This design was run with modified .lib files in place of the original ASAP7 PDK's. Gate delays, capacitances and power were changed (see the excerpt below), so these are not the results of the original ASAP7. The PDK's .lef, .gds and wire RC files are unchanged.

==> config.mk <==
export PLATFORM = asap7
export DESIGN_NAME = mem_port_arbiter_flat
export DESIGN_NICKNAME = d
export VERILOG_FILES = /design/src/rtl/mem_port_arbiter_if.sv /design/src/rtl/mem_port_arbiter.sv /design/src/flat_wrapper.sv
export SDC_FILE = /design/constraint.sdc
export NUM_CORES = 1
export LEC_CHECK = 0
export ABC_AREA = 0
export BC_NLDM_LIB_FILES = /design/modified/asap7sc7p5t_AO_RVT_FF_nldm_211120.lib /design/modified/asap7sc7p5t_INVBUF_RVT_FF_nldm_220122.lib /design/modified/asap7sc7p5t_OA_RVT_FF_nldm_211120.lib /design/modified/asap7sc7p5t_SIMPLE_RVT_FF_nldm_211120.lib /design/modified/asap7sc7p5t_SEQ_RVT_FF_nldm_220123.lib
export CORE_MARGIN = 1.5
export CORE_UTILIZATION = 55
export CORNER = BC
export CTS_CLUSTER_DIAMETER = 40
export DETAILED_ROUTE_END_ITERATION = 10
export DONT_BUFFER_PORTS = 1
export PLACE_DENSITY_LB_ADDON = 0.05
export RECOVER_POWER = 50
export SYNTH_ARGS = -nofsm -noshare
export SYNTH_HDL_FRONTEND = slang
export SYNTH_SLANG_ARGS = --single-unit
==> constraint.sdc <==
# times in ps, capacitances in fF
create_clock -name clk_i -period 290 [get_ports clk_i]
set_input_delay 29 -clock clk_i [delete_from_list [all_inputs] [get_ports clk_i]]
set_output_delay 29 -clock clk_i [all_outputs]
set_load 1 [all_outputs]
==> src/rtl/mem_port_arbiter_if.sv <==
// Signal bundle between mem_port_arbiter, its two requesters and the memory port.
// The arbiter takes the slave view; whatever drives requests and models memory takes the master view.
interface mem_port_arbiter_if #(
  parameter int ADDR_WIDTH = 29
);
  logic                  i_req_i;
  logic [ADDR_WIDTH-1:0] i_addr_i;
  logic                  i_gnt_o;
  logic                  i_rvalid_o;
  logic [31:0]           i_rdata_o;
  logic                  flush_i;

  logic                  d_req_i;
  logic                  d_we_i;
  logic [ADDR_WIDTH-1:0] d_addr_i;
  logic [31:0]           d_wdata_i;
  logic [3:0]            d_wstrb_i;
  logic                  d_gnt_o;
  logic                  d_rvalid_o;
  logic [31:0]           d_rdata_o;

  logic                  mem_valid_o;
  logic                  mem_ready_i;
  logic                  mem_we_o;
  logic [ADDR_WIDTH-1:0] mem_addr_o;
  logic [31:0]           mem_wdata_o;
  logic [3:0]            mem_wstrb_o;
  logic                  mem_rvalid_i;
  logic [31:0]           mem_rdata_i;

  modport slave (
    input  i_req_i, i_addr_i, flush_i,
    input  d_req_i, d_we_i, d_addr_i, d_wdata_i, d_wstrb_i,
    input  mem_ready_i, mem_rvalid_i, mem_rdata_i,
    output i_gnt_o, i_rvalid_o, i_rdata_o,
    output d_gnt_o, d_rvalid_o, d_rdata_o,
    output mem_valid_o, mem_we_o, mem_addr_o, mem_wdata_o, mem_wstrb_o
  );

  modport master (
    output i_req_i, i_addr_i, flush_i,
    output d_req_i, d_we_i, d_addr_i, d_wdata_i, d_wstrb_i,
    output mem_ready_i, mem_rvalid_i, mem_rdata_i,
    input  i_gnt_o, i_rvalid_o, i_rdata_o,
    input  d_gnt_o, d_rvalid_o, d_rdata_o,
    input  mem_valid_o, mem_we_o, mem_addr_o, mem_wdata_o, mem_wstrb_o
  );
endinterface

==> src/rtl/mem_port_arbiter.sv <==
// Shares one memory port between instruction fetch and the data stage, one transaction at a time.
// Data has priority, but fetch is guaranteed a turn after MAX_STREAK data grants in a row.
module mem_port_arbiter #(
  parameter int MAX_STREAK = 4,
  parameter int ADDR_WIDTH = 29
) (
  input logic              clk_i,
  input logic              rst_i,
  mem_port_arbiter_if.slave bus
);

  localparam int SW = $clog2(MAX_STREAK + 1);
  typedef logic [SW-1:0] streak_t;
  localparam streak_t STREAK_LIMIT = streak_t'(MAX_STREAK);

  typedef enum logic [1:0] {IDLE, ISSUE, WAIT_RESP} state_t;

  state_t                state_q, state_d;
  logic                  owner_fetch_q, owner_fetch_d;
  logic [ADDR_WIDTH-1:0] addr_q, addr_d;
  logic                  we_q, we_d;
  logic [31:0]           wdata_q, wdata_d;
  logic [3:0]            wstrb_q, wstrb_d;
  streak_t               streak_q, streak_d;
  logic                  drop_q, drop_d;
  logic                  fetch_wins;

  always_ff @(posedge clk_i or negedge rst_i) begin
    if (!rst_i) begin
      state_q       <= IDLE;
      owner_fetch_q <= 1'b0;
      addr_q        <= '0;
      we_q          <= 1'b0;
      wdata_q       <= '0;
      wstrb_q       <= '0;
      streak_q      <= '0;
      drop_q        <= 1'b0;
    end else begin
      state_q       <= state_d;
      owner_fetch_q <= owner_fetch_d;
      addr_q        <= addr_d;
      we_q          <= we_d;
      wdata_q       <= wdata_d;
      wstrb_q       <= wstrb_d;
      streak_q      <= streak_d;
      drop_q        <= drop_d;
    end
  end

  always_comb begin
    state_d        = state_q;
    owner_fetch_d  = owner_fetch_q;
    addr_d         = addr_q;
    we_d           = we_q;
    wdata_d        = wdata_q;
    wstrb_d        = wstrb_q;
    streak_d       = streak_q;
    drop_d         = drop_q;
    fetch_wins     = 1'b0;
    bus.i_gnt_o    = 1'b0;
    bus.d_gnt_o    = 1'b0;
    bus.i_rvalid_o = 1'b0;
    bus.d_rvalid_o = 1'b0;
    bus.mem_valid_o = 1'b0;

    case (state_q)
      IDLE: begin
        if (bus.i_req_i || bus.d_req_i) begin
          fetch_wins = bus.i_req_i && (!bus.d_req_i || streak_q == STREAK_LIMIT);
          state_d    = ISSUE;
          if (fetch_wins) begin
            owner_fetch_d = 1'b1;
            addr_d        = bus.i_addr_i;
            we_d          = 1'b0;
            wdata_d       = '0;
            wstrb_d       = '0;
            streak_d      = '0;
          end else begin
            owner_fetch_d = 1'b0;
            addr_d        = bus.d_addr_i;
            we_d          = bus.d_we_i;
            wdata_d       = bus.d_wdata_i;
            wstrb_d       = bus.d_wstrb_i;
            // The streak only grows while fetch is actually left waiting.
            if (!bus.i_req_i) begin
              streak_d = '0;
            end else if (streak_q != STREAK_LIMIT) begin
              streak_d = streak_q + streak_t'(1);
            end
          end
        end
      end

      ISSUE: begin
        bus.mem_valid_o = 1'b1;
        if (bus.flush_i && owner_fetch_q) begin
          drop_d = 1'b1;
        end
        if (bus.mem_ready_i) begin
          bus.i_gnt_o = owner_fetch_q;
          bus.d_gnt_o = !owner_fetch_q;
          state_d     = WAIT_RESP;
        end
      end

      WAIT_RESP: begin
        if (bus.flush_i && owner_fetch_q) begin
          drop_d = 1'b1;
        end
        if (bus.mem_rvalid_i) begin
          // A flush arriving with the response still kills it, hence the direct flush_i term.
          bus.i_rvalid_o = owner_fetch_q && !drop_q && !bus.flush_i;
          bus.d_rvalid_o = !owner_fetch_q;
          drop_d         = 1'b0;
          state_d        = IDLE;
        end
      end

      default: state_d = IDLE;
    endcase
  end

  assign bus.mem_we_o    = we_q;
  assign bus.mem_addr_o  = addr_q;
  assign bus.mem_wdata_o = wdata_q;
  assign bus.mem_wstrb_o = wstrb_q;
  assign bus.i_rdata_o   = bus.mem_rdata_i;
  assign bus.d_rdata_o   = bus.mem_rdata_i;

endmodule

==> src/flat_wrapper.sv <==
// flat-port wrapper written by rule: the top's interface ports become plain ports
module mem_port_arbiter_flat 
#(
  parameter int MAX_STREAK = 4,
  parameter int ADDR_WIDTH = 29
)
  (clk_i, rst_i, bus_i_req_i, bus_i_addr_i, bus_flush_i, bus_d_req_i, bus_d_we_i, bus_d_addr_i, bus_d_wdata_i, bus_d_wstrb_i, bus_mem_ready_i, bus_mem_rvalid_i, bus_mem_rdata_i, bus_i_gnt_o, bus_i_rvalid_o, bus_i_rdata_o, bus_d_gnt_o, bus_d_rvalid_o, bus_d_rdata_o, bus_mem_valid_o, bus_mem_we_o, bus_mem_addr_o, bus_mem_wdata_o, bus_mem_wstrb_o);
  mem_port_arbiter_if #(.ADDR_WIDTH(ADDR_WIDTH)) bus_i ();
  input logic clk_i;
  input logic rst_i;
  input wire logic [$bits(bus_i.i_req_i)-1:0] bus_i_req_i;
  input wire logic [$bits(bus_i.i_addr_i)-1:0] bus_i_addr_i;
  input wire logic [$bits(bus_i.flush_i)-1:0] bus_flush_i;
  input wire logic [$bits(bus_i.d_req_i)-1:0] bus_d_req_i;
  input wire logic [$bits(bus_i.d_we_i)-1:0] bus_d_we_i;
  input wire logic [$bits(bus_i.d_addr_i)-1:0] bus_d_addr_i;
  input wire logic [$bits(bus_i.d_wdata_i)-1:0] bus_d_wdata_i;
  input wire logic [$bits(bus_i.d_wstrb_i)-1:0] bus_d_wstrb_i;
  input wire logic [$bits(bus_i.mem_ready_i)-1:0] bus_mem_ready_i;
  input wire logic [$bits(bus_i.mem_rvalid_i)-1:0] bus_mem_rvalid_i;
  input wire logic [$bits(bus_i.mem_rdata_i)-1:0] bus_mem_rdata_i;
  output wire logic [$bits(bus_i.i_gnt_o)-1:0] bus_i_gnt_o;
  output wire logic [$bits(bus_i.i_rvalid_o)-1:0] bus_i_rvalid_o;
  output wire logic [$bits(bus_i.i_rdata_o)-1:0] bus_i_rdata_o;
  output wire logic [$bits(bus_i.d_gnt_o)-1:0] bus_d_gnt_o;
  output wire logic [$bits(bus_i.d_rvalid_o)-1:0] bus_d_rvalid_o;
  output wire logic [$bits(bus_i.d_rdata_o)-1:0] bus_d_rdata_o;
  output wire logic [$bits(bus_i.mem_valid_o)-1:0] bus_mem_valid_o;
  output wire logic [$bits(bus_i.mem_we_o)-1:0] bus_mem_we_o;
  output wire logic [$bits(bus_i.mem_addr_o)-1:0] bus_mem_addr_o;
  output wire logic [$bits(bus_i.mem_wdata_o)-1:0] bus_mem_wdata_o;
  output wire logic [$bits(bus_i.mem_wstrb_o)-1:0] bus_mem_wstrb_o;
  assign bus_i.i_req_i = bus_i_req_i;
  assign bus_i.i_addr_i = bus_i_addr_i;
  assign bus_i.flush_i = bus_flush_i;
  assign bus_i.d_req_i = bus_d_req_i;
  assign bus_i.d_we_i = bus_d_we_i;
  assign bus_i.d_addr_i = bus_d_addr_i;
  assign bus_i.d_wdata_i = bus_d_wdata_i;
  assign bus_i.d_wstrb_i = bus_d_wstrb_i;
  assign bus_i.mem_ready_i = bus_mem_ready_i;
  assign bus_i.mem_rvalid_i = bus_mem_rvalid_i;
  assign bus_i.mem_rdata_i = bus_mem_rdata_i;
  assign bus_i_gnt_o = bus_i.i_gnt_o;
  assign bus_i_rvalid_o = bus_i.i_rvalid_o;
  assign bus_i_rdata_o = bus_i.i_rdata_o;
  assign bus_d_gnt_o = bus_i.d_gnt_o;
  assign bus_d_rvalid_o = bus_i.d_rvalid_o;
  assign bus_d_rdata_o = bus_i.d_rdata_o;
  assign bus_mem_valid_o = bus_i.mem_valid_o;
  assign bus_mem_we_o = bus_i.mem_we_o;
  assign bus_mem_addr_o = bus_i.mem_addr_o;
  assign bus_mem_wdata_o = bus_i.mem_wdata_o;
  assign bus_mem_wstrb_o = bus_i.mem_wstrb_o;
  mem_port_arbiter #(.MAX_STREAK(MAX_STREAK), .ADDR_WIDTH(ADDR_WIDTH)) u_core (.clk_i(clk_i), .rst_i(rst_i), .bus(bus_i));
endmodule
==> asap7_excerpts/config.mk <==
# From asap7/config.mk (excerpt)
# The design's config.mk overrides what is set with ?=.
export DONT_USE_CELLS          = *x1p*_ASAP7* *xp*_ASAP7*
export DONT_USE_CELLS          += SDF* ICG*
export PLACE_DENSITY ?= 0.60
export MIN_ROUTING_LAYER       ?= M2
export MIN_CLK_ROUTING_LAYER   ?= M4
export MAX_ROUTING_LAYER       ?= M7
==> asap7_excerpts/tech.lef <==
# From asap7/lef/asap7_tech_1x_201209.lef (excerpt)
LAYER M2
  TYPE ROUTING ;
  DIRECTION HORIZONTAL ;
  WIDTH 0.018 ;
  PITCH 0.045 0.036 ;
END M2
LAYER M3
  TYPE ROUTING ;
  DIRECTION VERTICAL ;
  PITCH 0.036 ;
  WIDTH 0.018 ;
END M3
LAYER M4
  TYPE ROUTING ;
  DIRECTION HORIZONTAL ;
  PITCH 0.048 ;
  WIDTH 0.024 ;
END M4
LAYER M5
  TYPE ROUTING ;
  DIRECTION VERTICAL ;
  PITCH 0.048 ;
  WIDTH 0.024 ;
END M5
LAYER M6
  TYPE ROUTING ;
  DIRECTION HORIZONTAL ;
  PITCH 0.064 ;
  WIDTH 0.032 ;
END M6
LAYER M7
  TYPE ROUTING ;
  DIRECTION VERTICAL ;
  PITCH 0.064 ;
  WIDTH 0.032 ;
  TYPE ROUTING ;
  DIRECTION VERTICAL ;
END M7
# From asap7/lef/asap7sc7p5t_28_R_1x_220121a.lef (excerpt)
SITE asap7sc7p5t
  CLASS CORE ;
  SIZE 0.054 BY 0.270 ;
END asap7sc7p5t
==> asap7_excerpts/setRC.tcl <==
# From asap7/setRC.tcl (excerpt)
# kohm/um and fF/um, for estimates until the routed wires are extracted.
set_layer_rc -layer M2 -resistance 4.62311E-02 -capacitance 1.84542E-01
set_layer_rc -layer M3 -resistance 3.63251E-02 -capacitance 1.53955E-01
set_layer_rc -layer M4 -resistance 2.03083E-02 -capacitance 1.89434E-01
set_layer_rc -layer M5 -resistance 1.93005E-02 -capacitance 1.71593E-01
set_layer_rc -layer M6 -resistance 1.18619E-02 -capacitance 1.76146E-01
set_layer_rc -layer M7 -resistance 1.25311E-02 -capacitance 1.47030E-01
set_wire_rc -signal -resistance 3.23151E-02 -capacitance 1.73323E-01
set_wire_rc -clock -resistance 5.13971E-02 -capacitance 1.44549E-01
==> asap7_excerpts/modified/cells.lib <==
/* Modified .lib (not the original ASAP7 values) */
/* An excerpt, not the whole library; the values are the modified ones that the flow read. It holds,
   for a selection of cell families, the type with the most instances after synthesis of the first
   run. It also covers part of the worst setup path after layout of the first run. Delay tables are
   given for some arcs of that path, cut to the rows and columns near its slews and loads. Of an
   arc's conditions, only those that set its delay on the path are kept. The other tables are
   samples, cut to their first index points. Units and nominal conditions, the same in each file,
   are given once. Other cells, attributes and tables are omitted. */
/* /design/modified/asap7sc7p5t_AO_RVT_FF_nldm_211120.lib (modified) */
library (asap7sc7p5t_AO_RVT_FF_nldm_211120) {
  delay_model : table_lookup;
  capacitive_load_unit (1,ff);
  leakage_power_unit : "1pW";
  time_unit : "1ps";
  voltage_unit : "1V";
  nom_voltage : 0.77;
  lu_table_template (delay_template_7x7_x1) {
    variable_1 : input_net_transition;
    variable_2 : total_output_net_capacitance;
  }
  cell (AO21x1_ASAP7_75t_R) {
    area : 0.08748;
    leakage_power () {
      value : 53.3098;
    }
    pin (Y) {
      direction : output;
      function : "(A1 * A2) + (B)";
      max_capacitance : 46.08;
      timing () {
        related_pin : "A1";
        timing_sense : positive_unate;
        timing_type : combinational;
        cell_rise (delay_template_7x7_x1) {
          index_1 ("5, 10, 20");
          index_2 ("0.72, 1.44");
          values ( \
            "12.5516, 14.8671", \
            "13.4453, 15.7646", \
            "14.925, 17.2868" \
          );
        }
      }
    }
    pin (A1) {
      direction : input;
      capacitance : 0.551807;
    }
    pin (A2) {
      direction : input;
      capacitance : 0.564414;
    }
    pin (B) {
      direction : input;
      capacitance : 0.564672;
    }
  }
}
/* /design/modified/asap7sc7p5t_INVBUF_RVT_FF_nldm_220122.lib (modified) */
library (asap7sc7p5t_INVBUF_RVT_FF_nldm_211120) {
  lu_table_template (delay_template_7x7_x1) {
    variable_1 : input_net_transition;
    variable_2 : total_output_net_capacitance;
  }
  power_lut_template (power_template_7x7_x1) {
    variable_1 : input_transition_time;
    variable_2 : total_output_net_capacitance;
  }
  cell (BUFx2_ASAP7_75t_R) {
    area : 0.0729;
    leakage_power () {
      value : 33.9217;
    }
    pin (Y) {
      direction : output;
      function : "A";
      max_capacitance : 92.16;
      timing () {
        related_pin : "A";
        timing_sense : positive_unate;
        timing_type : combinational;
        cell_fall (delay_template_7x7_x1) {
          index_1 ("10, 20, 40, 80");
          index_2 ("1.44, 2.88");
          values ( \
            "21.7978, 25.0054", \
            "26.33, 29.5501", \
            "33.224, 36.6318", \
            "42.8244, 46.4985" \
          );
        }
      }
      internal_power () {
        related_pin : "A";
        rise_power (power_template_7x7_x1) {
          index_1 ("5, 10");
          index_2 ("1.44, 2.88, 5.76");
          values ( \
            "0.272621, 0.285063, 0.298267", \
            "0.264461, 0.275294, 0.287865" \
          );
        }
      }
    }
    pin (A) {
      direction : input;
      capacitance : 0.490486;
    }
  }
  cell (BUFx6f_ASAP7_75t_R) {
    area : 0.1458;
    pin (Y) {
      direction : output;
      function : "A";
      max_capacitance : 184.32;
      timing () {
        related_pin : "A";
        timing_sense : positive_unate;
        timing_type : combinational;
        cell_rise (delay_template_7x7_x1) {
          index_1 ("20, 40");
          index_2 ("23.04, 46.08");
          values ( \
            "36.7581, 51.9054", \
            "41.9672, 57.1871" \
          );
        }
      }
    }
    pin (A) {
      direction : input;
      capacitance : 1.13319;
    }
  }
  cell (INVx1_ASAP7_75t_R) {
    area : 0.04374;
    leakage_power () {
      value : 15.6558;
    }
    pin (Y) {
      direction : output;
      function : "!A";
      max_capacitance : 46.08;
      timing () {
        related_pin : "A";
        timing_sense : negative_unate;
        timing_type : combinational;
        cell_rise (delay_template_7x7_x1) {
          index_1 ("5, 10, 20");
          index_2 ("0.72, 1.44");
          values ( \
            "5.25102, 7.24765", \
            "6.74533, 8.94786", \
            "8.86007, 11.7857" \
          );
        }
      }
    }
    pin (A) {
      direction : input;
      capacitance : 0.765762;
    }
  }
}
/* /design/modified/asap7sc7p5t_OA_RVT_FF_nldm_211120.lib (modified) */
library (asap7sc7p5t_OA_RVT_FF_nldm_211120) {
  lu_table_template (delay_template_7x7_x1) {
    variable_1 : input_net_transition;
    variable_2 : total_output_net_capacitance;
  }
  power_lut_template (power_template_7x7_x1) {
    variable_1 : input_transition_time;
    variable_2 : total_output_net_capacitance;
  }
  cell (OA21x2_ASAP7_75t_R) {
    area : 0.10206;
    pin (Y) {
      direction : output;
      function : "(A1 * B) + (A2 * B)";
      max_capacitance : 92.16;
      timing () {
        related_pin : "B";
        timing_sense : positive_unate;
        timing_type : combinational;
        when : "(A1 * !A2)";
        cell_rise (delay_template_7x7_x1) {
          index_1 ("10, 20");
          index_2 ("2.88, 5.76");
          values ( \
            "27.3663, 33.4531", \
            "29.8534, 35.9451" \
          );
        }
      }
    }
    pin (A1) {
      direction : input;
      capacitance : 0.568888;
    }
    pin (A2) {
      direction : input;
      capacitance : 0.596611;
    }
    pin (B) {
      direction : input;
      capacitance : 0.585415;
    }
  }
  cell (OAI22x1_ASAP7_75t_R) {
    area : 0.1458;
    leakage_power () {
      value : 45.6296;
    }
    pin (Y) {
      direction : output;
      function : "(!A1 * !A2) + (!B1 * !B2)";
      max_capacitance : 46.08;
      timing () {
        related_pin : "B2";
        timing_sense : negative_unate;
        timing_type : combinational;
        when : "(A1 * A2 * !B1)";
        cell_rise (delay_template_7x7_x1) {
          index_1 ("10, 20");
          index_2 ("0.72, 1.44, 2.88");
          values ( \
            "14.6894, 17.3116, 22.5254", \
            "18.6021, 21.6591, 26.8709" \
          );
        }
      }
      internal_power () {
        related_pin : "B2";
        when : "(!A1 * A2 * !B1)";
        rise_power (power_template_7x7_x1) {
          index_1 ("5, 10, 20");
          index_2 ("0.72, 1.44, 2.88");
          values ( \
            "0.700688, 0.702548, 0.707012", \
            "0.688681, 0.689255, 0.697098", \
            "0.686514, 0.687907, 0.684789" \
          );
        }
      }
    }
    pin (A1) {
      direction : input;
      capacitance : 1.10183;
    }
    pin (A2) {
      direction : input;
      capacitance : 1.22837;
    }
    pin (B1) {
      direction : input;
      capacitance : 1.01604;
    }
    pin (B2) {
      direction : input;
      capacitance : 1.14932;
    }
  }
}
/* /design/modified/asap7sc7p5t_SIMPLE_RVT_FF_nldm_211120.lib (modified) */
library (asap7sc7p5t_SIMPLE_RVT_FF_nldm_250407) {
  lu_table_template (delay_template_7x7) {
    variable_1 : input_net_transition;
    variable_2 : total_output_net_capacitance;
  }
  cell (AND2x4_ASAP7_75t_R) {
    area : 0.1458;
    pin (Y) {
      direction : output;
      function : "(A * B)";
      max_capacitance : 184.32;
      timing () {
        related_pin : "A";
        timing_sense : positive_unate;
        timing_type : combinational;
        cell_rise (delay_template_7x7) {
          index_1 ("20, 40, 80");
          index_2 ("2.88, 5.76");
          values ( \
            "19.3607, 22.2515", \
            "22.1526, 25.0996", \
            "25.8856, 28.9138" \
          );
        }
      }
    }
    pin (A) {
      direction : input;
      capacitance : 0.970329;
    }
    pin (B) {
      direction : input;
      capacitance : 0.935078;
    }
  }
  cell (AND3x1_ASAP7_75t_R) {
    area : 0.08748;
    cell_leakage_power : 41.2687;
    leakage_power () {
      value : 41.2687;
    }
    pin (Y) {
      direction : output;
      function : "(A * B * C)";
      max_capacitance : 46.08;
    }
    pin (A) {
      direction : input;
      capacitance : 0.561857;
    }
    pin (B) {
      direction : input;
      capacitance : 0.526704;
    }
    pin (C) {
      direction : input;
      capacitance : 0.555059;
    }
  }
  cell (NAND2x1_ASAP7_75t_R) {
    area : 0.08748;
    cell_leakage_power : 43.8137;
    leakage_power () {
      value : 43.8137;
    }
    pin (Y) {
      direction : output;
      function : "(!A) + (!B)";
      max_capacitance : 46.08;
      timing () {
        related_pin : "B";
        timing_sense : negative_unate;
        timing_type : combinational;
        cell_fall (delay_template_7x7) {
          index_1 ("40, 80");
          index_2 ("0.72, 1.44");
          values ( \
            "15.594, 21.2408", \
            "18.1519, 25.4469" \
          );
        }
      }
    }
    pin (A) {
      direction : input;
      capacitance : 0.820025;
    }
    pin (B) {
      direction : input;
      capacitance : 0.821218;
    }
  }
  cell (NOR2x1_ASAP7_75t_R) {
    area : 0.08748;
    cell_leakage_power : 28.4412;
    leakage_power () {
      value : 28.4412;
    }
    pin (Y) {
      direction : output;
      function : "(!A * !B)";
      max_capacitance : 46.08;
      timing () {
        related_pin : "A";
        timing_sense : negative_unate;
        timing_type : combinational;
        cell_rise (delay_template_7x7) {
          index_1 ("5, 10, 20");
          index_2 ("0.72, 1.44");
          values ( \
            "7.89409, 10.0919", \
            "9.31204, 11.58", \
            "11.1388, 13.8429" \
          );
        }
      }
    }
    pin (A) {
      direction : input;
      capacitance : 0.860658;
    }
    pin (B) {
      direction : input;
      capacitance : 0.87231;
    }
  }
  cell (TIEHIx1_ASAP7_75t_R) {
    area : 0.04374;
    cell_leakage_power : 0.527556;
    leakage_power () {
      value : 0.527556;
    }
    pin (H) {
      direction : output;
      function : "1";
    }
  }
  cell (XOR2x2_ASAP7_75t_R) {
    area : 0.16038;
    cell_leakage_power : 94.632;
    leakage_power () {
      value : 94.632;
    }
    pin (Y) {
      direction : output;
      function : "(A * !B) + (!A * B)";
      max_capacitance : 92.16;
      timing () {
        related_pin : "A";
        timing_sense : non_unate;
        timing_type : combinational;
        cell_rise (delay_template_7x7) {
          index_1 ("5, 10");
          index_2 ("1.44, 2.88, 5.76");
          values ( \
            "26.5221, 29.4904, 34.5433", \
            "28.2068, 31.1799, 36.2318" \
          );
        }
      }
    }
    pin (A) {
      direction : input;
      capacitance : 0.955993;
    }
    pin (B) {
      direction : input;
      capacitance : 1.03847;
    }
  }
}
/* /design/modified/asap7sc7p5t_SEQ_RVT_FF_nldm_220123.lib (modified) */
library (asap7sc7p5t_SEQ_RVT_FF_nldm_220123) {
  lu_table_template (delay_template_7x7) {
    variable_1 : input_net_transition;
    variable_2 : total_output_net_capacitance;
  }
  power_lut_template (passive_power_template_7x1) {
    variable_1 : input_transition_time;
  }
  cell (DFFASRHQNx1_ASAP7_75t_R) {
    area : 0.37908;
    leakage_power () {
      value : 127.75;
    }
    pin (QN) {
      direction : output;
      function : "IQN";
      max_capacitance : 46.08;
      timing () {
        related_pin : "CLK";
        timing_sense : non_unate;
        timing_type : rising_edge;
        cell_rise (delay_template_7x7) {
          index_1 ("20, 40");
          index_2 ("1.44, 2.88, 5.76");
          values ( \
            "57.6749, 65.198, 77.6839", \
            "62.7403, 70.2655, 82.7505" \
          );
        }
      }
    }
    pin (CLK) {
      direction : input;
      capacitance : 0.407553;
      internal_power () {
        when : "(!D * !RESETN * !SETN * !QN)";
        rise_power (passive_power_template_7x1) {
          index_1 ("5, 10");
          values ( \
            "0.63555, 0.626354" \
          );
        }
      }
    }
    pin (D) {
      direction : input;
      capacitance : 0.504977;
    }
    pin (RESETN) {
      direction : input;
      capacitance : 0.650356;
    }
    pin (SETN) {
      direction : input;
      capacitance : 0.943213;
    }
    ff (IQN,IQNN) {
      clear : "!SETN";
      clocked_on : "CLK";
      next_state : "!D";
      preset : "!RESETN";
    }
  }
}
Results with the modified .lib:
# --- Use of the excerpt's cells after synthesis of the first run ---
synth_cell_usage:
  columns: ["cell", "n", "area_um2"]
  rows:
  - ["INVx1", 104, 4.549]
  - ["DFFASRHQNx1", 73, 27.673]
  - ["BUFx2", 73, 5.322]
  - ["OAI22x1", 37, 5.395]
  - ["NAND2x1", 37, 3.237]
  - ["AO21x1", 36, 3.149]
  - ["NOR2x1", 31, 2.712]
  - ["BUFx6f", 7, 1.021]
  - ["AND3x1", 4, 0.350]
  - ["OA21x2", 2, 0.204]
  - ["XOR2x2", 1, 0.160]
  - ["AND2x4", 1, 0.146]
  - ["TIEHIx1", 1, 0.044]
  - ["other types (11)", 53, 7.159]
  - ["all cells", 460, 61.119]

# --- Cell delays on the worst setup path of the routed design of the first run ---
# Extracted parasitics: loads include the wires, and delays are computed at the effective capacitance, not at the whole load.
layout_path_start:
  path_type: "reg2reg"
  launch_clk_at_ps: 62.7
layout_path_arcs:
  columns: ["cell", "pins", "edges", "wire_delay_in_ps", "in_slew_ps", "fanout", "load_fF", "cell_delay_ps"]
  rows:
  - ["DFFASRHQNx1", "CLK -> QN", "rise -> rise", 0.0, 28.8, 5, 3.78, 71.2]
  - ["AND2x4", "A -> Y", "rise -> rise", 0.4, 43.1, 5, 4.00, 23.5]
  - ["OA21x2", "B -> Y", "rise -> rise", 0.4, 12.4, 4, 4.73, 31.7]
  - ["BUFx6f", "A -> Y", "rise -> rise", 0.5, 26.2, 31, 33.71, 37.6]
  - ["NAND2x1", "B -> Y", "rise -> fall", 14.4, 74.2, 1, 0.75, 18.1]
  - ["BUFx2", "A -> Y", "fall -> fall", 0.1, 28.2, 1, 1.29, 28.8]
  - ["OAI22x1", "B2 -> Y", "fall -> rise", 0.1, 10.6, 1, 0.56, 14.3]
  - ["BUFx2", "A -> Y", "rise -> rise", 0.0, 31.7, 1, 0.71, 26.2]
layout_capture:
  arrival_time_ps: 329.9
  t_required_ps: 339.8
  path_slack_ps: 9.9

Results with the modified .lib:
==> flow_summary.yaml, run 1 <==
final_layout:
  layout.nets: 834
  antennaDiodeCount: 0
  fin_util_pct: 73.1
  area_delta_synth_final_pct: 28.6
  drive_above_1_share_pct: 42.8
  final_cells: 780
setup_path:
  required_ps: 340
  cp-start-kind: "flip-flop"
  max_stage_delay_ps: 71
  critPathMaxFanout: 31
  crit_top_cell: "BUFx2"
  end_kind: "flip-flop"
  path_cells: "AND2x4, OA21x2, BUFx6f, NAND2x1, BUFx2, OAI22x1, BUFx2"
  arrival_ps: 330
  worstSetupPathType: "flip-flop to flip-flop"
  critPathSlowestCell: "DFFASRHQNx1"
grt:
  grt_max_degree: 74
  grt_pass1_wl_um: 2020
  track_usage_pct: 8.57
  grt_pass1_vias: 4050
  grt_overflow_total: 0
synth:
  syn_area_um2: 61.1
  synth_top_cell_by_area: "DFFASRHQNx1"
  synthXorXnorAreaFrac_pct: 0.262
  ys_ff_latch: 73
  synth_commonest_cells: "INVx1 (104), BUFx2 (73), DFFASRHQNx1 (73)"
  synth-simple-area-share_pct: 11.7
  syn-instance-count: 460
  yosysMostFrequentCell: "INVx1"
  synthFlopType: "DFFASRHQNx1"
  yosys_warnings: 1
  ys_async_sr_fraction_pct: 100
  synth_comb_area_leader: "compound AO/OA/AOI/OAI gates"
  synth_area_leaders: "DFFASRHQNx1 (45%), OAI22x1 (8.8%), BUFx2 (8.7%), INVx1 (7.4%), OA22x2 (6.9%)"
  yosysSeqAreaShare_pct: 45.3
  yosysTopAreaCellShare_pct: 45.3
  synth.distinct_cells: 24
  synth_compound_area_share_pct: 22.4
  avgSynthCellArea_um2: 0.133
  synthAdderAreaFrac_pct: 0
route:
  wirelength_um: 1470
  post_drt_wl_per_cell_um: 1.89
  vias: 4824
  drc: 0
  viasPerCell: 6.18
  wl_m3_um: 657
  drt-m2-wl_um: 458
  final_antenna_net_count: 0
  first_pass_iters: 4
  drt-initial-drc-count: 128
  wl_m4_um: 210
place:
  dp_hpwl_um: 949
  io_buffer_count: 0
  place_congestion: 0.528
  numPlacedInstances: 525
sta:
  fin_skew_ps: 4.61
  finalHoldViolCount: 0
  fmax_mhz: 3570
  fin_crit_ps: 280
  layout_worst_path_cycle_share_pct: 96.6
  slew-limit-headroom_pct: 10.2
  worst_slew_pin_slew_ps: 287
  whs_ps: 5.75
  tns_ps: 0
  final-setup-viol-count: 0
  slew_violations: 0
  rsz0062_at_grt: "no"
power_and_ir_drop:
  power.switching_mw: 0.689
  p_leak_nw: 18.2
  pwr_density_cell_nw_per_um2: 35200
  p_clk_share_pct: 8.0
  peakVddDrop_v: 0.0145
  sw_frac_of_total_pct: 24.9
  comb_power_share_pct: 45.0
  power_mw: 2.77
  pwr-share-seq_pct: 47.0
  internal_power_mw: 2.08
clock_network:
  cts-root-buf: "BUFx2"
  cts_tree: "built"
  cts_buffers: 9
  clk_pin_slew_ps: 30
  clkLatencyLatePin_ps: 64
  clk_path_buf_depth: 2
  htreeDepth: 3
  clock-sinks: 73
die:
  ios: 269
  die_x_um: 13.5
  num_rows: 38
  initial_core_util_pct: 56.9
  die_h_um: 13.5
  coreArea_um2: 107
  dieArea_um2: 183
run:
  max_cap_viol_count: 0
outcome:
  status: "complete, no violations"
worst_hold_path:
  hp-class: "input port to flip-flop"
worst max-delay path, delay by kind of cell, from the launching register on:
family                 cells  cell delay (ps)
DFF                        1               71
AOI/OAI and AO/OA          2               46
and+or+nand+nor            2               42
buffers and inverters      3               93
cells by family after synthesis:
logic type      after synthesis
flops                        73
other cells                   1
buf+inv                     195
simple gates                 80
xor+xnor                      1
compound gates              110
through the flow:
step / area, um^2 / worst slack [ps]
finish: 78.6 / 9.91
global route: 78.6 / 2.80
CTS: 69.2 / 6.14
detailed placement: 59.7 / 45.3
global placement: 59.7 / 46.2
floorplan: 64.3 / 62.7
flip-flops by register name, summed over array words and instances, names as in the netlist:
name                    count
u_core.bus.mem_wdata_o     32
u_core.bus.mem_addr_o      29
u_core.bus.mem_we_o         1
u_core.streak_q             3
u_core.state_q              2
u_core.owner_fetch_q        1
u_core.drop_q               1
u_core.bus.mem_wstrb_o      4
metal layers:
layer / GRT usage (%) / part of all wire (%) / up-vias
M5: 5.39 / 9.7 / 30
M4: 5.07 / 14 / 175
M7: 0 / 0 / -
M1: - / - / 1790
M3: 14.3 / 45 / 395
M6: 0.374 / 0.20 / 0
M2: 18.0 / 31 / 2434
final cells by class:
cell class                 instances  area [um^2]
tap                               76         2.22
timing repair buffer             248         18.6
fill                             522         28.9
multi-input combinational        191         21.0
clock buffer                      13         1.21
sequential                        73         27.7
clock inverter                     2        0.117
tie                               73         3.19
inverter                         104         4.55
layout by cell type (no fill, tap or decap):
master,synthesis,layout
AOI22x1,1,1
OA22x2,29,29
OAI21x1,1,1
NOR2x1,31,31
AO21x1,36,36
XOR2x2,1,1
TIEHIx1,1,73
BUFx12,0,1
BUFx6f,7,6
BUFx2,73,246
BUFx4,0,1
AND4x1,3,3
BUFx3,7,6
OA21x2,2,2
AO32x2,0,1
AO32x1,3,2
DFFASRHQNx1,73,73
BUFx8,0,1
AND3x1,4,4
INVx1,104,104
OAI22x1,37,37
AND2x4,1,1
AND5x1,1,1
OA211x2,1,1
NAND2x1,37,37
INVx2,0,2
AND2x2,3,3
what timing repair did:
action / CTS / global route
hold buffers: 110 / 126
setup buffers: 0 / 4
hold endpoints to repair: 145 / 40
endpoints found under the setup margin: 0 / 11
worst paths after layout:
| path | startpoint | endpoint | slack [ps] | cells after the start |
|---|---|---|---|---|
| setup reg to reg | u_core.state_q[0]$_DFFE_PN0P_ | u_core.bus.mem_wstrb_o[1]$_DFFE_PN0P_ | 10 | 7 |
| min in group asynchronous | rst_i | u_core.bus.mem_wdata_o[6]$_DFFE_PN0P_ | 55 | 3 |
| hold / removal | bus_d_wdata_i[19] | u_core.bus.mem_wdata_o[19]$_DFFE_PN0P_ | 6 | 4 |
| setup / recovery | u_core.state_q[0]$_DFFE_PN0P_ | u_core.bus.mem_wstrb_o[1]$_DFFE_PN0P_ | 10 | 7 |
| hold reg to reg | u_core.bus.mem_wdata_o[26]$_DFFE_PN0P_ | u_core.bus.mem_wdata_o[26]$_DFFE_PN0P_ | 51 | 1 |
| max in group asynchronous | rst_i | u_core.bus.mem_addr_o[3]$_DFFE_PN0P_ | 173 | 3 |
power by group through the flow:
stage	clock network (mW)	logic [mW]	registers, mW
2_1_floorplan	0	0.907	1.31
6_report	0.223	1.24	1.30
5_1_grt	0.237	1.30	1.31
3_3_place_gp	0	0.889	1.32
3_5_place_dp	0	0.895	1.32
4_1_cts	0.226	1.07	1.30
Note: power is estimated with default switching activity, not from simulation.
==> run 2, diff against run 1 <==
--- a/config.mk
+++ b/config.mk
@@ -5,10 +5,12 @@
 export SDC_FILE = /design/constraint.sdc
 export NUM_CORES = 1
 export LEC_CHECK = 0
-export ABC_AREA = 0
+export ABC_AREA = 1
 export BC_NLDM_LIB_FILES = /design/modified/asap7sc7p5t_AO_RVT_FF_nldm_211120.lib /design/modified/asap7sc7p5t_INVBUF_RVT_FF_nldm_220122.lib /design/modified/asap7sc7p5t_OA_RVT_FF_nldm_211120.lib /design/modified/asap7sc7p5t_SIMPLE_RVT_FF_nldm_211120.lib /design/modified/asap7sc7p5t_SEQ_RVT_FF_nldm_220123.lib
+export CELL_PAD_IN_SITES_DETAIL_PLACEMENT = 1
+export CELL_PAD_IN_SITES_GLOBAL_PLACEMENT = 1
 export CORE_MARGIN = 1.5
-export CORE_UTILIZATION = 55
+export CORE_UTILIZATION = 50
 export CORNER = BC
 export CTS_CLUSTER_DIAMETER = 40
 export DETAILED_ROUTE_END_ITERATION = 10
==> constraint.sdc (replaced) <==
# times in ps, capacitances in fF
create_clock -name clk_i -period 350 [get_ports clk_i]
set_input_delay 35 -clock clk_i [delete_from_list [all_inputs] [get_ports clk_i]]
set_output_delay 35 -clock clk_i [all_outputs]
set_load 1 [all_outputs]
Results with the modified .lib:
==> run 2 against run 1 <==
- area after synthesis rose by 6.0%
- combinational power is 8% lower
- wire length increased by 29%
- largest cell class unchanged
- fmax down 16%
- cell count increased by 9.6%
- non-clock buffer count shrank 1
- flip-flop and latch count unchanged
- critical path depth grew 2
- count of clock-buffer cells in the layout up 2
==> flow_summary.yaml, run 2 <==
synth:
  synth_area_leaders: "DFFASRHQNx1 (43%), AOI21x1 (12%), NOR2x1 (10%), INVx1 (9.3%), BUFx2 (9.0%)"
  synthFlopType: "DFFASRHQNx1"
  avgSynthCellArea_um2: 0.123
  syn-instance-count: 526
  synth_commonest_cells: "INVx1 (138), BUFx2 (80), NOR2x1 (77)"
  yosysMostFrequentCell: "INVx1"
  yosysTopAreaCellShare_pct: 42.7
  syn_area_um2: 64.8
  synth_top_cell_by_area: "DFFASRHQNx1"
  ys_ff_latch: 73
  yosysSeqAreaShare_pct: 42.7
  synth.distinct_cells: 21
  yosys_warnings: 1
  ys_async_sr_fraction_pct: 100
final_layout:
  antennaDiodeCount: 0
  drive_above_1_share_pct: 35.6
  final_cells: 855
  layout_commonest_cell: "BUFx2"
  largest_register_ffs: 32
  final_cell_mix: "BUFx2 (245), INVx1 (138), NOR2x1 (77)"
  area_delta_synth_final_pct: 28.8
  layout.nets: 902
setup_path:
  path_cells: "INVx1, NOR2x1, AND2x2, INVx3, NOR2x2, AOI21x1, BUFx2, INVx1, BUFx2"
  end_kind: "flip-flop"
  reg2reg_depth: 9
  critPathSlowestCell: "NOR2x2"
  r2r_end: "u_core.bus.mem_wdata_o[31]$_DFFE_PN0P_"
  arrival_ps: 398
  max_stage_delay_ps: 80
  r2r-start: "u_core.state_q[1]$_DFFE_PN0P_"
  cp-start-kind: "flip-flop"
  worstSetupPathType: "flip-flop to flip-flop"
  critPathMaxFanout: 38
  required_ps: 413
  r2r_setup_slack_ps: 16
route:
  viasPerCell: 6.15
  wl_m4_um: 220
  vias: 5257
  post_drt_wl_per_cell_um: 2.22
  first_pass_iters: 3
  wirelength_um: 1900
  final_antenna_net_count: 0
  wl_m3_um: 963
  drt-initial-drc-count: 60
  drt-m2-wl_um: 598
  drc: 0
sta:
  postLayoutSetupSlackWorst_ps: 15.7
  whs_ps: 9.05
  rsz0062_at_grt: "no"
  slew_violations: 0
  layout_worst_path_cycle_share_pct: 95.5
  fmax_mhz: 2990
  tns_ps: 0
  fin_skew_ps: 4.06
  slew-limit-headroom_pct: 17.2
  worst_slew_pin_slew_ps: 265
  fin_crit_ps: 334
  finalHoldViolCount: 0
  final-setup-viol-count: 0
grt:
  track_usage_pct: 9.20
  grt_overflow_total: 0
  grt_pass1_wl_um: 2430
  grt_pass1_vias: 4501
  grt_max_degree: 72
clock_network:
  clk_pin_slew_ps: 23
  htreeDepth: 3
  clk_path_buf_depth: 2
  post-cts-setup-buffer-count: 0
  clkLatencyLatePin_ps: 68
  cts_tree: "built"
  postCtsHoldBufs: 124
  cts_buffers: 9
  clock-sinks: 73
  cts-root-buf: "BUFx4"
worst_hold_path:
  min_from: "bus_d_req_i"
  holdPathEnd: "u_core.streak_q[0]$_DFFE_PN0P_"
  hp-class: "input port to flip-flop"
  hold_depth: 5
die:
  die_x_um: 14.4
  dieArea_um2: 207
  coreArea_um2: 126
  initial_core_util_pct: 51.6
  ios: 269
  num_rows: 41
  die_h_um: 14.4
power_and_ir_drop:
  p_leak_nw: 19.4
  peakVddDrop_v: 0.00784
  pwr_density_cell_nw_per_um2: 29700
place:
  numPlacedInstances: 597
  dp_hpwl_um: 1030
  place_ws_ps: 73.0
  place_congestion: 0.542
  io_buffer_count: 0
outcome:
  status: "complete, no violations"
run:
  max_cap_viol_count: 0
==> run 2: cell types whose count changed in the layout (fill, tap and decap cells not counted), sizes merged, moves of 2 or more <==
cell	before	now
AND4	3	1
INV	106	141
XNOR2	0	2
OAI22	37	0
AO32	3	0
NOR2	31	78
NAND2	37	3
AOI21	0	64
OA22	29	0
NOR3	0	29
==> run 2: kinds of logic (layout without fill, tap and decap cells) <==
group           after synthesis  after routing  share of synthesized area [%]
compound gates              104            104                           17.2
xor+xnor                      2              2                          0.495
buf+inv                     228            403                           20.2
flops                        73             73                           42.7
other cells                   1             73                         0.0675
simple gates                118            118                           19.3
==> run 2: metrics by stage <==
| step | area (um^2) | power [mW] | utilization [%] |
|---|---|---|---|
| global route | 83.4 | 2.56 | 66.5 |
| floorplan | 67.9 | 1.86 | - |
| CTS | 74.9 | 2.34 | 59.7 |
| finish | 83.4 | 2.48 | 66.5 |
| global placement | 63.9 | 1.89 | 50.9 |
| detailed placement | 63.9 | 1.90 | 50.9 |
==> run 2: worst max-delay path: cells and delay by family (launching register included) <==
family                 cells  cell delay, ps
AOI/OAI and AO/OA          1              20
buffers and inverters      5              96
DFF                        1              64
and+or+nand+nor            3             116
==> run 2: layout make-up <==
cell class / instances / area (um^2)
multi-input cells: 224 / 24.0
clock buffers: 15 / 1.78
well taps: 82 / 2.39
repair buffers: 247 / 18.2
clock inverters: 1 / 0.0583
inverters: 140 / 6.17
fillers: 1080 / 42.1
flip-flops and latches: 73 / 27.7
tie cells: 73 / 3.19
==> run 2: worst max-delay path by stage <==
stage / startpoint / slack, ps / endpoint
5_1_grt: u_core.state_q[1]$_DFFE_PN0P_ / 0.8 / u_core.bus.mem_wdata_o[31]$_DFFE_PN0P_
6_report: u_core.state_q[1]$_DFFE_PN0P_ / 16 / u_core.bus.mem_wdata_o[31]$_DFFE_PN0P_
3_5_place_dp: u_core.state_q[0]$_DFFE_PN0P_ / 73 / u_core.owner_fetch_q$_DFFE_PN0P_
3_3_place_gp: u_core.state_q[1]$_DFFE_PN0P_ / 79 / u_core.bus.mem_wdata_o[29]$_DFFE_PN0P_
2_1_floorplan: u_core.streak_q[0]$_DFFE_PN0P_ / 125 / u_core.bus.mem_addr_o[18]$_DFFE_PN0P_
4_1_cts: u_core.state_q[1]$_DFFE_PN0P_ / 38 / u_core.bus.mem_wdata_o[31]$_DFFE_PN0P_
==> run 2: power by group <==
| part | switching, mW | total (mW) | internal [mW] |
|---|---|---|---|
| Combinational | 0.471 | 1.14 | 0.671 |
| Clock | 0.0942 | 0.244 | 0.150 |
| Sequential | 0.0914 | 1.09 | 1.00 |
==> run 2: layer usage <==
layer / vias up / track usage (%) / share of wire, %
M1: 1902 / - / -
M2: 2769 / 18.6 / 31
M3: 396 / 16.8 / 51
M4: 154 / 4.94 / 12
M5: 36 / 5.40 / 5.9
M6: 0 / 0.265 / 0.21
M7: - / 0 / 0
